[config.mk]
export PLATFORM = asap7
export DESIGN_NAME = hippo_fetch_unit
export DESIGN_NICKNAME = d
export VERILOG_FILES = /design/src/rtl/hippo_fetch_unit_pkg.sv /design/src/rtl/hippo_fetch_unit_slot_buffer.sv /design/src/rtl/hippo_fetch_unit.sv
export SDC_FILE = /design/constraint.sdc
export NUM_CORES = 1
export LEC_CHECK = 0
export ABC_AREA = 1
export BUFFER_PORTS_ARGS = -buffer_cell BUFx2_ASAP7_75t_R
export CORE_ASPECT_RATIO = 0.6
export CORE_MARGIN = 1.5
export CORE_UTILIZATION = 58
export CORNER = WC
export DETAILED_ROUTE_END_ITERATION = 8
export GPL_TIMING_DRIVEN = 0
export PLACE_DENSITY = 0.93
export REMOVE_ABC_BUFFERS = 1
export SYNTH_ARGS = -nofsm -noshare
export SYNTH_HDL_FRONTEND = slang
export SYNTH_SLANG_ARGS = --single-unit
[constraint.sdc]
# times in ps, capacitances in fF
create_clock -name i_clk -period 663 [get_ports i_clk]
set_clock_uncertainty 10 [all_clocks]
set_input_delay 99.45 -clock i_clk [delete_from_list [all_inputs] [get_ports i_clk]]
set_output_delay 99.45 -clock i_clk [all_outputs]
set_load 1 [all_outputs]
[src/rtl/hippo_fetch_unit_pkg.sv]
// hippo_fetch_unit_pkg: shared types and constants for the fetch stage
package hippo_fetch_unit_pkg;
  typedef logic [31:0] addr_t;
  localparam logic [31:0] NOP_INSTR = 32'h0000_0013;
  typedef struct packed {
    addr_t       pc;
    logic [31:0] instr;
    logic        fault;
    logic        filled;
  } fetch_slot_t;
endpackage

[src/rtl/hippo_fetch_unit_slot_buffer.sv]
// hippo_fetch_unit_slot_buffer: circular slot array with alloc/fill/read pointers and flush
module hippo_fetch_unit_slot_buffer
  import hippo_fetch_unit_pkg::*;
#(
  parameter int DEPTH = 2,
  localparam int PW = $clog2(DEPTH)
) (
  input  logic        clk,
  input  logic        rst_n,
  input  logic        flush,
  input  logic        alloc,
  input  addr_t       alloc_pc,
  input  logic        fill,
  input  logic [31:0] fill_instr,
  input  logic        fill_err,
  input  logic        pop,
  output logic        full,
  output logic [PW:0] unfilled,
  output fetch_slot_t head
);
  fetch_slot_t slots [DEPTH];
  logic [PW:0] alloc_ptr, fill_ptr, rd_ptr;
  assign full = (alloc_ptr - rd_ptr) == (PW+1)'(DEPTH);
  assign unfilled = alloc_ptr - fill_ptr;
  assign head = slots[rd_ptr[PW-1:0]];
  always_ff @(posedge clk or negedge rst_n) begin
    if (!rst_n) begin
      alloc_ptr <= '0;
      fill_ptr <= '0;
      rd_ptr <= '0;
      for (int i = 0; i < DEPTH; i++) slots[i] <= '0;
    end else if (flush) begin
      alloc_ptr <= '0;
      fill_ptr <= '0;
      rd_ptr <= '0;
      for (int i = 0; i < DEPTH; i++) slots[i].filled <= 1'b0;
    end else begin
      if (alloc) begin
        slots[alloc_ptr[PW-1:0]].pc <= alloc_pc;
        slots[alloc_ptr[PW-1:0]].filled <= 1'b0;
        alloc_ptr <= alloc_ptr + 1'b1;
      end
      if (fill) begin
        slots[fill_ptr[PW-1:0]].instr <= fill_instr;
        slots[fill_ptr[PW-1:0]].fault <= fill_err;
        slots[fill_ptr[PW-1:0]].filled <= 1'b1;
        fill_ptr <= fill_ptr + 1'b1;
      end
      if (pop) begin
        slots[rd_ptr[PW-1:0]].filled <= 1'b0;
        rd_ptr <= rd_ptr + 1'b1;
      end
    end
  end
endmodule

[src/rtl/hippo_fetch_unit.sv]
// hippo_fetch_unit: in-order instruction fetch with slot buffer, redirect flush and stale-response drop
module hippo_fetch_unit
  import hippo_fetch_unit_pkg::*;
#(
  parameter logic [31:0] RESET_PC = 32'h0000_0000,
  parameter int DEPTH = 2
) (
  input  logic        i_clk,
  input  logic        i_reset,
  output logic        o_imem_req_valid,
  input  logic        i_imem_req_ready,
  output logic [31:0] o_imem_addr,
  input  logic        i_imem_rsp_valid,
  input  logic [31:0] i_imem_rsp_data,
  input  logic        i_imem_rsp_err,
  output logic        o_instr_valid,
  input  logic        i_instr_ready,
  output logic [31:0] o_instr,
  output logic [31:0] o_pc,
  output logic        o_fetch_fault,
  input  logic        i_redirect_valid,
  input  logic [31:0] i_redirect_pc
);
  localparam int PW = $clog2(DEPTH);
  localparam int DW = $clog2(DEPTH*2) + 1;
  addr_t fetch_pc;
  logic [DW-1:0] drop_cnt;
  logic full, req_fire, rsp_fill, pop;
  logic [PW:0] unfilled;
  fetch_slot_t head;
  assign o_imem_req_valid = i_reset & ~full & ~i_redirect_valid;
  assign o_imem_addr = fetch_pc;
  assign req_fire = o_imem_req_valid & i_imem_req_ready;
  assign rsp_fill = i_imem_rsp_valid & (drop_cnt == '0) & ~i_redirect_valid;
  assign o_instr_valid = head.filled;
  assign pop = head.filled & i_instr_ready;
  assign o_instr = (head.filled & ~head.fault) ? head.instr : NOP_INSTR;
  assign o_pc = head.pc;
  assign o_fetch_fault = head.filled & head.fault;
  hippo_fetch_unit_slot_buffer #(.DEPTH(DEPTH)) u_slots (
    .clk(i_clk),
    .rst_n(i_reset),
    .flush(i_redirect_valid),
    .alloc(req_fire),
    .alloc_pc(fetch_pc),
    .fill(rsp_fill),
    .fill_instr(i_imem_rsp_data),
    .fill_err(i_imem_rsp_err),
    .pop(pop),
    .full(full),
    .unfilled(unfilled),
    .head(head)
  );
  // a same-cycle response is either a pending drop or one of the unfilled slots, so it is subtracted once
  always_ff @(posedge i_clk or negedge i_reset) begin
    if (!i_reset) begin
      fetch_pc <= RESET_PC;
      drop_cnt <= '0;
    end else begin
      fetch_pc <= i_redirect_valid ? (i_redirect_pc & ~32'h3) : req_fire ? fetch_pc + 32'd4 : fetch_pc;
      drop_cnt <= i_redirect_valid ? drop_cnt + DW'(unfilled) - DW'(i_imem_rsp_valid)
                                   : drop_cnt - DW'(i_imem_rsp_valid && drop_cnt != '0);
    end
  end
endmodule

Word-level counts from Yosys, hierarchy flattened

Index checks and enable logic that the tools add are counted.

Register bits after elaboration: 173
Bits in latches: 0
Memory bits (writable): 0
ROM bits: 0
Output and inout bits: 99
Logic and storage cells: 90
Memories: 0

Add/subtract/negate cells: 9
Multipliers: 0
Div/mod/pow operators: 0
Order comparisons: 6
Equality and inequality tests: 1
Shift-type cells: 0
Mux-type cells: 38
Bitwise logic cells: 14
Reduce and logical (&&, ||, !) cells: 9

Operators with widths:

| cell                                               | number |
|---|---|
| bitwise mux 132 bit                                | 6 |
| 2-to-1 mux 132 bit                                 | 5 |
| demux 66 bit (select 1 bit)                        | 6 |
| 2-to-1 mux 66 bit                                  | 4 |
| 2-to-1 mux 32 bit                                  | 3 |
| 2-to-1 mux 34 bit                                  | 1 |
| adder 32 x 3 -> 32 bit, second input constant      | 1 |
| 2-to-1 mux 2 bit                                   | 7 |
| bitwise AND 1 bit                                  | 8 |
| adder 2 x 1 -> 2 bit, second input constant        | 3 |
| >= comparator 2 bit, second input constant         | 3 |
| < comparator 2 x 1 -> 1 bit, second input constant | 3 |
| NOT 1 -> 2 bit                                     | 3 |
| nonzero test 2 bit                                 | 3 |
| subtractor 3 x 1 -> 3 bit                          | 2 |
| 2-to-1 mux 1 bit                                   | 5 |
| logical AND 1 bit                                  | 4 |
| subtractor 2 bit                                   | 2 |
| adder 3 x 2 -> 3 bit                               | 1 |
| zero test 3 bit                                    | 1 |
| 2-to-1 mux 3 bit                                   | 1 |
| NOT 1 bit                                          | 3 |
| nonzero test 3 bit                                 | 1 |
| == test 2 bit, second input constant               | 1 |

Depth between registers and ports, before layout

Gate-level depths: netlist (run 1).

Depth in word-level cells: 17
Gate-level depth with buffers: 9

Hierarchy

A second synthesis (run 1) with hierarchy kept.

Cell total of the unflattened synthesis: 1268
Area, all modules: 165.629 um^2

By module, submodules not included:

| module                       | times used | cells an instance | area each (um^2) | sequential area each (um^2) |
|---|---|---|---|---|
| hippo_fetch_unit_slot_buffer | 1          | 898               | 121.758          | 52.313 |
| hippo_fetch_unit             | 1          | 370               | 43.871           | 12.510 |

Worst setup path before layout (run 1)

OpenSTA, ideal clock, no wires.

Kind: register to register
Start: register u_slots.alloc_ptr[0]
End: register drop_cnt[2]
Setup time: 35.0 ps
Data arrival time: 468.1 ps
Data required time: 618.0 ps
Slack: 149.9 ps
Cell stages (with the launch flop): 9
Path buffers: 0
Period minus slack after synthesis: 513.1 ps
Cell sequence: DFFASRHQNx1 -> INVx1 -> NOR2x1 -> XNOR2x2 -> XOR2x2 -> FAx1 -> XNOR2x2 -> XOR2x2 -> AO21x1

Longest elaborated chain between the ends: 4

Ends and longest elaborated chain:

| what                      | line                               | text |
|---|---|---|
| start, declared           | hippo_fetch_unit_slot_buffer.sv:22 | `logic [PW:0] alloc_ptr, fill_ptr, rd_ptr;` |
| start signal, assigned    | hippo_fetch_unit_slot_buffer.sv:41 | `alloc_ptr <= alloc_ptr + 1'b1;` |
| subtractor 2 bit          | hippo_fetch_unit_slot_buffer.sv:24 | `assign unfilled = alloc_ptr - fill_ptr;` |
| adder 3 x 2 -> 3 bit      | hippo_fetch_unit.sv:61             | `drop_cnt <= i_redirect_valid ? drop_cnt + DW'(unfilled) - DW'(i_imem_rsp_valid)` |
| subtractor 3 x 1 -> 3 bit | hippo_fetch_unit.sv:61             |  |
| 2-to-1 mux 3 bit          | hippo_fetch_unit.sv:61             |  |
| end signal, assigned      | hippo_fetch_unit.sv:61             |  |
| end, declared             | hippo_fetch_unit.sv:27             | `logic [DW-1:0] drop_cnt;` |

No other way between the ends.
A chain may end at the register's enable or synchronous reset.

Worst setup path after layout (run 1)

Start: register u_slots.rd_ptr[0]
End: output port o_instr[0]

Longest elaborated chain between the ends: 7

Ends and longest elaborated chain:

| what                                                   | line                               | text |
|---|---|---|
| start, declared                                        | hippo_fetch_unit_slot_buffer.sv:22 |  |
| start signal, assigned                                 | hippo_fetch_unit_slot_buffer.sv:51 | `rd_ptr <= rd_ptr + 1'b1;` |
| NOT 1 -> 2 bit (implied by the code) *                 | hippo_fetch_unit_slot_buffer.sv:25 | `assign head = slots[rd_ptr[PW-1:0]];` |
| 2-to-1 mux 66 bit (implied by the code) * (3 in a row) | hippo_fetch_unit_slot_buffer.sv:25 |  |
| NOT 1 bit                                              | hippo_fetch_unit.sv:37             | `assign o_instr = (head.filled & ~head.fault) ? head.instr : NOP_INSTR;` |
| bitwise AND 1 bit                                      | hippo_fetch_unit.sv:37             |  |
| 2-to-1 mux 32 bit *                                    | hippo_fetch_unit.sv:37             |  |
| end, declared                                          | hippo_fetch_unit.sv:18             | `output logic [31:0] o_instr,` |

Every way passes the cells marked *; elsewhere a longest branch is shown, timed or not. The select of a mux whose other input is x is not followed.

==> results of run 1 <==
[layout by cell type (no fill, tap or decap), types with 3 or more instances in the layout]
cell / Yosys / layout
DFFASRHQNx1: 167 / 167
AOI22x1: 7 / 7
OR3x1: 3 / 3
TIELOx1: 1 / 4
AND2x2: 37 / 37
OAI21x1: 38 / 38
AO21x1: 140 / 140
AND3x1: 10 / 10
TIEHIx1: 1 / 167
BUFx10: 0 / 18
OA21x2: 62 / 62
BUFx8: 0 / 5
AOI21x1: 36 / 36
XNOR2x2: 3 / 3
NAND3x1: 4 / 4
XOR2x2: 22 / 22
BUFx12f: 3 / 7
NOR2x2: 2 / 3
INVx2: 22 / 23
NOR2x1: 229 / 228
INVx1: 59 / 57
BUFx2: 43 / 212
NAND2x1: 58 / 58
NAND2x2: 4 / 4
BUFx6f: 4 / 20
INVx3: 1 / 4
[final cells by class]
type                       count  area (µm²)  share of cell area
sequential                   167        63.3               0.375
tap                           86        2.51              0.0148
timing repair buffer         245        22.0               0.130
tie                          171        7.48              0.0443
clock inverter                 6       0.525             0.00311
clock buffer                  24        4.29              0.0254
timing repair inverter         1       0.117            0.000690
multi-input combinational    665        64.7               0.383
inverter                      82        4.13              0.0244
[tightest hold or removal path, stage by stage]
cell,delay (ps)
BUFx2,23
AND2x2,28
AOI21x1,13
OAI21x1,11
[kinds of logic (layout without fill, tap and decap cells)]
| family | Yosys count | in the layout | synth area share |
|---|---|---|---|
| AND/OR/NAND/NOR | 352 | 352 | 0.229 |
| AO/OA/AOI/OAI | 286 | 286 | 0.208 |
| flip-flops | 167 | 167 | 0.459 |
| buffers and inverters | 148 | 358 | 0.0716 |
| XOR/XNOR | 26 | 26 | 0.0303 |
| other | 2 | 171 | 0.000634 |
| adder cells (fa/ha/maj) | 1 | 1 | 0.00148 |
[report_power, final]
| group | internal [W] | switching, W | leakage (nW) | total (W) |
|---|---|---|---|---|
| sequential | 0.000317 | 0.0000622 | 419 | 0.000379 |
| clock | 0.000106 | 0.0000846 | 94.1 | 0.000191 |
| combinational | 0.000160 | 0.000129 | 1330 | 0.000290 |
| total | 0.000582 | 0.000276 | 1840 | 0.000860 |
[sequential cells by signal, indices dropped and copies added, names as in the netlist]
signal / flops
o_imem_addr: 30
u_slots.rd_ptr: 2
u_slots.fill_ptr: 2
u_slots.alloc_ptr: 2
u_slots.slots: 128
drop_cnt: 3
[through the flow]
step | hold WS (ps) | util | instance area [µm²]
after floorplan | 61.2 | - | 139
after global placement | 87.6 | 0.666 | 154
after detailed placement | 88.5 | 0.696 | 161
after CTS | 10.7 | 0.732 | 169
after global routing | 7.31 | 0.733 | 169
final | 13.1 | 0.733 | 169
[per-layer routing]
layer	up-vias	wire length (µm)	share of wire
M3	841	1450	0.47
M1	3688	-	-
M6	2	0	0
M2	5343	1070	0.35
M7	-	0	0
M4	140	437	0.14
M5	2	138	0.045
[final timing paths]
path                              startpoint                 to  cells past startpoint
max                        u_slots.rd_ptr[0]         o_instr[0]                     10
min                        i_redirect_pc[20]    o_imem_addr[20]                      4
max reg2reg                u_slots.rd_ptr[0]  u_slots.slots[52]                     11
min reg2reg                   o_imem_addr[4]     o_imem_addr[4]                      1
max in group asynchronous            i_reset  u_slots.slots[52]                      4
min in group asynchronous            i_reset  u_slots.slots[83]                      3
[timing repair]
item | in CTS | in global routing
hold buffers | 43 | 0
cloned | 1 | 0
endpoints found under the setup margin | 62 | 50
gates resized for setup | 14 | 3
hold endpoints to repair | 131 | 0
setup buffers | 7 | 1
pin swaps | 1 | 1
==> out/metrics.yaml, run 1 <==
rows: 43
areaGrowthSynthToFinish_pct: 22.6
period_needed_ps: 642
ys_ff_latch: 167
fmax_mhz: 1560
yosysTopAreaCellShare: 0.459
place_inst: 1369
maxSlewHeadroom: 0.112
num_io_pins: 170
grt_max_degree: 68
busiest_layer: "M2"
dpl.hpwl_um: 2310
final_cells: 1447
worst-path-buf-inv: 6
report.final.slew_viol_count: 0
grt_pass1_vias: 9341
max_stage_delay_ps: 102
antennaDiodeCount: 0
tightestPinTransition_ps: 284
wl_per_cell_um: 2.14
finalSetupViolCount: 0
dieArea_um2: 342
path_cells: "BUFx6f -> BUFx6f -> AND2x2 -> AOI21x1 -> NOR2x2 -> BUFx6f -> BUFx12f -> INVx2 -> OR3x1 -> BUFx2"
cp.required_ps: 554
hold_viol_final: 0
final_antenna_net_count: 0
synth_area_per_cell_um2: 0.140
initialDrtViolationCount: 214
cp_slowest_cell: "DFFASRHQNx1"
rsz0062_at_grt: "false"
synth_area_leader_cell: "DFFASRHQNx1"
hp-class: "in2reg"
cts.sinks: 167
yosys-top-cells-area: "DFFASRHQNx1, NOR2x1, AO21x1, OA21x2, NAND2x1"
critPathCaptureType: "output port"
setup.worst_path.start_class: "flop"
htree_levels: 4
viasPerCell: 6.92
start_util: 0.598
yosys.cell_types.count: 34
crit_fanout: 14
maxCapViolCount: 0
root_buffer: "BUFx4"
first_pass_iters: 4
synth_common_cells: "NOR2x1, DFFASRHQNx1, AO21x1"
preCtsSetupSlack_ps: -114
core_area_um2: 231
clock_latency_ps: 126
total_power_w: 0.000860
synth-async-reset-ratio: 1.00
finalWorstSetupSlack_ps: 20.6
cts_tree: "done"
critPathArrivalTime_ps: 533
cts_buffers: 17
grt_pass1_wl_um: 4910
gp_congestion: 0.572
power_density_nw_per_um2: 5090
power_leakage_nw: 1840
cts.clk_slew.worst_paths_ps: 26
m3_usage: 0.208
drive_gt1_frac: 0.320
fillers: 1074
fp.dieW_um: 22.9
path_delay_family: "buffers and inverters"
place.port_buffers: 163
yosysWarnings: 1
track_usage: 0.110
die_h_um: 14.9
synth_ff_type: "DFFASRHQNx1"
m2_usage: 0.264
drc_errors: 0
nets: 1422
path_common_cell: "BUFx6f"
fin_crit_sh: 0.969
synth_area_um2: 138
regToRegSetupSlack_ps: 24
yosysMostFrequentCell: "NOR2x1"
grt.overflow.total: 0
tns_ps: 0
use_m4: 0.0389
syn_inst: 982
wirelength_um: 3090
synth_seq_area_share: 0.459
dr_total_vias: 10016
worstSetupPathType: "reg2out"
peakVddDrop_mv: 2.36
clockBufferDepth: 2
outcome: "complete, no violations"
Power figures use the tool's default switching activity.
==> run 2, diff against run 1 <==
Clock period 663 ps to 630 ps, I/O delays scaled along.
==> run 2 against run 1 <==
Effect of this change: sequential share of layout area shrank 0.40 points; cell count grew 1.5%; sequential power grew 5.3%; critical endpoint is now u_slots.slots[52].
==> out/metrics.yaml, run 2 (same netlist as run 1, synthesis figures left out) <==
outcome: "complete, no violations"
critPathArrivalTime_ps: 702  # +169 ps
critPathCaptureType: "flop"
p_seq_frac: 0.439  # -0.002
first_pass_iters: 4  # unchanged
dpl.hpwl_um: 2310  # unchanged
gp_congestion: 0.572  # unchanged
total_power_w: 0.000909  # +5.7%
cp-endpoint: "u_slots.slots[52]"
placed_area_um2: 161  # unchanged
period_needed_ps: 620
num_io_pins: 170  # unchanged
track_usage: 0.111  # +0.000341
initialDrtViolationCount: 305  # +43%
combinationalPowerShare: 0.339  # +0.002
maxSlewHeadroom: 0.121  # +0.00857
power_leakage_nw: 1890  # +2.5%
m3_length_um: 1500  # +3.5%
dr_total_vias: 10188  # +1.7%
htree_levels: 4  # unchanged
grt_pass1_vias: 9344  # +0.032%
wirelength_um: 3180  # +2.8%
fmax_mhz: 1610
internal_power_w: 0.000615  # +5.6%
cts_buffers: 17  # unchanged
crit_fanout: 21  # +7
worstReg2RegStart: "u_slots.rd_ptr[0]"
drc_errors: 0  # unchanged
cp.required_ps: 712  # +158 ps
grt_pass1_wl_um: 4930  # +0.31%
viasPerCell: 6.94  # +0.26%
grt_max_degree: 68  # unchanged
dieArea_um2: 342  # unchanged
rows: 43  # unchanged
hold_viol_final: 0  # unchanged
fillers: 1060  # -1.3%
cts.sinks: 167  # unchanged
final_antenna_net_count: 0  # unchanged
critPathLaunch: "u_slots.rd_ptr[0]"
wl_m2_um: 1080  # +1.1%
report.final.slew_viol_count: 0  # unchanged
drive_gt1_frac: 0.331  # +0.0103
wl_per_cell_um: 2.16  # +1.3%
areaGrowthSynthToFinish_pct: 23.9
peakVddDrop_mv: 2.48  # +5.3%
fp.dieW_um: 22.9  # unchanged
hp-class: "in2reg"
cts.clk_slew.worst_paths_ps: 26  # about the same
fin_crit_sh: 0.984
tightestPinTransition_ps: 281  # -2.74 ps
r2r_cells: 11  # unchanged
clkPwrFrac: 0.221  # about the same
core_area_um2: 231  # unchanged
wl_m4_um: 462  # +5.7%
place.port_buffers: 163  # unchanged
top_register: "u_slots.slots"
nets: 1443  # +1.5%
clockBufferDepth: 2  # unchanged
worstSetupPathType: "reg2reg"
tns_ps: 0  # unchanged
regToRegSetupSlack_ps: 10  # -14 ps
rsz0062_at_grt: "true"
final_cells: 1468  # +1.5%
die_h_um: 14.9  # unchanged
netSwitchingPower_w: 0.000293  # +6.1%
power_density_nw_per_um2: 5320  # +4.6%
rr_endpoint: "u_slots.slots[52]"
place_inst: 1369  # unchanged
maxCapViolCount: 0  # unchanged
final_cell_mix: "NOR2x1, BUFx2, DFFASRHQNx1, TIEHIx1, AO21x1"
finalWorstSetupSlack_ps: 10.2  # -10.4 ps
setup.worst_path.start_class: "flop"
largest_reg_flops: 128  # unchanged
finalSetupViolCount: 0  # unchanged
clock_latency_ps: 126  # about the same
grt.overflow.total: 0  # unchanged
start_util: 0.598  # unchanged
switching_share: 0.322  # +0.00103
preCtsSetupSlack_ps: -142  # -28.0 ps
antennaDiodeCount: 0  # unchanged
cts_tree: "done"
final_cell_area_um2: 171  # +1.1%
root_buffer: "BUFx4"
## run 2: power groups by stage
stage                     clock network (W)  logic [W]  registers, W
after floorplan                           0   0.000233      0.000398
after global placement                    0   0.000288      0.000405
after detailed placement                  0   0.000296      0.000403
after CTS                          0.000202   0.000303      0.000398
after global routing               0.000210   0.000324      0.000403
final                              0.000201   0.000309      0.000399
## run 2: worst min-delay path by stage
stage,slack [ps],from,endpoint,depth (start not counted)
floorplan,56,i_reset,drop_cnt[0],0
global placement,88,o_imem_addr[4],o_imem_addr[4],1
detailed placement,88,o_imem_addr[4],o_imem_addr[4],1
CTS,6,i_redirect_pc[20],o_imem_addr[20],4
global route,3,i_redirect_pc[20],o_imem_addr[20],4
finish,8,i_redirect_pc[20],o_imem_addr[20],4
## run 2: area by class of cell
| type | instances | area, µm² | share of cell area |
|---|---|---|---|
| clock buffers | 24 | 4.29 | 0.0251 |
| clock inverters | 6 | 0.525 | 0.00307 |
| inverters | 82 | 4.17 | 0.0244 |
| multi-input cells | 665 | 64.7 | 0.379 |
| flip-flops and latches | 167 | 63.3 | 0.371 |
| well taps | 86 | 2.51 | 0.0147 |
| tie cells | 171 | 7.48 | 0.0438 |
| repair buffers | 266 | 23.7 | 0.139 |
| repair inverters | 1 | 0.117 | 0.000683 |
## run 2: layer usage
| metal | vias to the layer above | track usage |
|---|---|---|
| M1 | 3730 | - |
| M2 | 5451 | 0.262 |
| M3 | 869 | 0.211 |
| M4 | 134 | 0.0403 |
| M5 | 2 | 0.0323 |
| M6 | 2 | 0 |
| M7 | - | 0 |
## run 2: critical path, stage by stage (launching register included)
cell	delay, ps
DFFASRHQNx1	105
BUFx6f	42
BUFx12f	29
BUFx6f	32
XNOR2x1	33
AOI21x1	29
AND2x6	68
NAND2x2	59
BUFx10	63
BUFx12f	36
NAND2x1	23
OA21x2	35
## run 2: stage by stage
step / hold WS (ps) / util
after CTS: 5.74 / 0.733
after detailed placement: 88.5 / 0.696
final: 8.00 / 0.741
after global placement: 87.6 / 0.666
after floorplan: 56.3 / -
after global routing: 2.67 / 0.741
## run 2: timing repair
action | in CTS | in global routing
resized for setup | 19 | 7
cloned | 1 | 2
setup endpoints to repair | 130 | 41
pin swaps | 2 | 1
hold endpoints to repair | 131 | 0
setup buffers | 8 | 19
hold buffers | 43 | 0
==> run 3, diff against run 2 <==
Settings changed: ABC_AREA 1 to default.
==> run 3 against run 2 <==
Effect of this change: wire length is 1.4% lower; power fell by 1.1%; flip-flop and latch count unchanged; die area decreased by 2.7%; via count is 0.24% lower; sequential power down 1%; critical path depth decreased by 4; register-to-register slack better by 7 ps; largest cell class is now sequential cells; largest power group unchanged.
==> out/metrics.yaml, run 3 <==
outcome: "complete, no violations"
dpl.hpwl_um: 2240  # -3.0%
clockBufferDepth: 2  # unchanged
synth_common_cells: "DFFASRHQNx1, INVx1, NAND2x1"
root_buffer: "BUFx4"
nets: 1392  # -3.5%
die_h_um: 14.7  # -1.3%
viasPerCell: 7.17  # +3.3%
final_cell_area_um2: 167  # -2.2%
gp_congestion: 0.576  # +0.63%
path_common_cell: "BUFx6f"
maxSlewHeadroom: 0.103  # -0.0183
ys_ff_latch: 167  # unchanged
grt_pass1_wl_um: 4810  # -2.3%
fmax_mhz: 1590  # -1.2%
grt_max_degree: 66  # -2.9%
max_stage_delay_ps: 106  # about the same
cp_slowest_cell: "DFFASRHQNx1"
final_antenna_net_count: 0  # unchanged
drive_gt1_frac: 0.372  # +0.0417
layout_commonest_cell: "BUFx2"
clock_latency_ps: 126  # about the same
wl_m4_um: 455  # -1.5%
holdWs_ps: 12.4  # +4.43 ps
synth_comb_area_leader: "compound AO/OA/AOI/OAI gates"
antennaDiodeCount: 0  # unchanged
hold_viol_final: 0  # unchanged
yosysMostFrequentCell: "DFFASRHQNx1"
synth_area_per_cell_um2: 0.139  # -0.91%
place.port_buffers: 163  # unchanged
top_register: "u_slots.slots"
synthXorXnorAreaFrac: 0.0132  # -0.0171
setup.worst_path.start_class: "flop"
core_area_um2: 227  # -1.6%
cts_buffers: 17  # unchanged
path_cells: "BUFx6f -> BUFx6f -> BUFx6f -> OA21x2 -> AND2x6 -> OA211x2 -> BUFx3"
synth_compound_area_frac: 0.218  # +0.00936
yosysWarnings: 1  # unchanged
initialDrtViolationCount: 389  # +28%
fp.dieW_um: 22.6  # -1.4%
critPathArrivalTime_ps: 523  # -179 ps
worst-path-buf-inv: 4  # -1
wirelength_um: 3130  # -1.4%
period_needed_ps: 627  # +7.55 ps
cts_tree: "done"
fin_crit_sh: 0.996  # +0.0120
cts.clk_slew.worst_paths_ps: 24  # about the same
placed_area_um2: 155  # -3.5%
yosys.area_share.simple: 0.201  # -0.0276
cp.required_ps: 526  # -186 ps
largest_reg_flops: 128  # unchanged
tightestPinTransition_ps: 287  # +5.85 ps
synth_ff_type: "DFFASRHQNx1"
grt.overflow.total: 0  # unchanged
power_leakage_nw: 1860  # -1.2%
synth-async-reset-ratio: 1.00  # unchanged
critPathCaptureType: "output port"
syn_inst: 959  # -2.3%
htree_levels: 4  # unchanged
wl_per_cell_um: 2.21  # +2.1%
track_usage: 0.113  # +0.00271
postLayoutCoreUtil: 0.736  # -0.00456
synth_seq_area_share: 0.474  # +0.0153
grt_pass1_vias: 9331  # -0.14%
worstSetupPathType: "reg2out"
yosys.cell_types.count: 32  # -5.9%
power_density_nw_per_um2: 5380  # +1.2%
cts.sinks: 167  # unchanged
final_cell_mix: "BUFx2, DFFASRHQNx1, TIEHIx1"
hp-class: "in2async"
wl_m2_um: 1040  # -4.0%
path_delay_family: "buffers and inverters"
num_io_pins: 170  # unchanged
synth_area_leader_cell: "DFFASRHQNx1"
finalSetupViolCount: 0  # unchanged
m3_length_um: 1460  # -2.1%
rsz0062_at_grt: "true"
drc_errors: 0  # unchanged
first_pass_iters: 4  # unchanged
maxCapViolCount: 0  # unchanged
report.final.slew_viol_count: 0  # unchanged
crit_fanout: 8  # -62%
tns_ps: 0  # unchanged
yosysTopAreaCellShare: 0.474  # +0.0153
maxUsedRoutingLayer: "M7"
rows: 43  # unchanged
yosys-top-cells-area: "DFFASRHQNx1, NAND2x1, AO21x1, NOR2x1, BUFx2"
synth_area_um2: 133  # -3.2%
dieArea_um2: 333  # -2.7%
dr_total_vias: 10164  # -0.24%
areaGrowthSynthToFinish_pct: 25.2
synthAdderAreaFrac: 0.00153  # +0.0000495
start_util: 0.588  # -0.00975
peakVddDrop_mv: 3.24  # +31%
[run 3: metal layers]
| metal | vias to the layer above | GRT usage |
|---|---|---|
| M1 | 3682 | - |
| M2 | 5439 | 0.255 |
| M3 | 888 | 0.220 |
| M4 | 149 | 0.0450 |
| M5 | 4 | 0.0379 |
| M6 | 2 | 0 |
| M7 | - | 0.00158 |
[run 3: path summary, 6_finish.rpt]
path / endpoint / slack (ps) / from / cells past startpoint
max reg2reg: u_slots.slots[61] / 17 / u_slots.rd_ptr[0] / 12
min reg2reg: u_slots.slots[120] / 72 / u_slots.slots[120] / 1
max: o_instr[2] / 3 / u_slots.rd_ptr[0] / 7
min in group i_clk: o_imem_addr[21] / 13 / i_redirect_pc[21] / 3
max in group asynchronous: o_imem_addr[2] / 420 / i_reset / 5
min: u_slots.slots[127] / 12 / i_reset / 3
[run 3: layout make-up]
class / instances / area (µm²)
well taps: 86 / 2.51
flip-flops and latches: 167 / 63.3
multi-input cells: 586 / 58.8
clock inverters: 9 / 0.773
inverters: 105 / 4.62
repair buffers: 272 / 25.3
fillers: 1074 / 59.9
tie cells: 171 / 7.48
clock buffers: 22 / 4.33
[run 3: worst min-delay path, cell delays in order]
cell and delay, ps:
BUFx2 20, BUFx2 25, BUFx8 44
[run 3: cells by family after synthesis]
| logic type | Yosys count |
|---|---|
| flip-flops | 167 |
| buffers and inverters | 207 |
| XOR/XNOR | 11 |
| other | 2 |
| adder cells (fa/ha/maj) | 1 |
| AND/OR/NAND/NOR | 299 |
| AO/OA/AOI/OAI | 272 |
[run 3: through the flow]
step                      worst slack, ps  cells  power, W
final                                2.66   1418  0.000899
after global routing                -14.2   1418  0.000929
after CTS                           -2.53   1409  0.000894
after detailed placement             -141   1320  0.000676
after global placement              -1116   1275  0.000667
after floorplan                      -813   1026  0.000606
[run 3: power by group]
group | internal, W | switching (W) | leakage [nW]
combinational | 0.000165 | 0.000127 | 1330
clock | 0.000117 | 0.0000932 | 101
sequential | 0.000333 | 0.0000616 | 428
total | 0.000616 | 0.000282 | 1860
[run 3: repair_timing]
action                     4_1_cts  5_1_grt
setup buffers                    7        2
gates resized for setup         23       32
gates cloned                     3        0
hold buffers                    48        7
hold endpoints to repair       134        7
setup endpoints to repair       98       50
pin swaps                        3       10
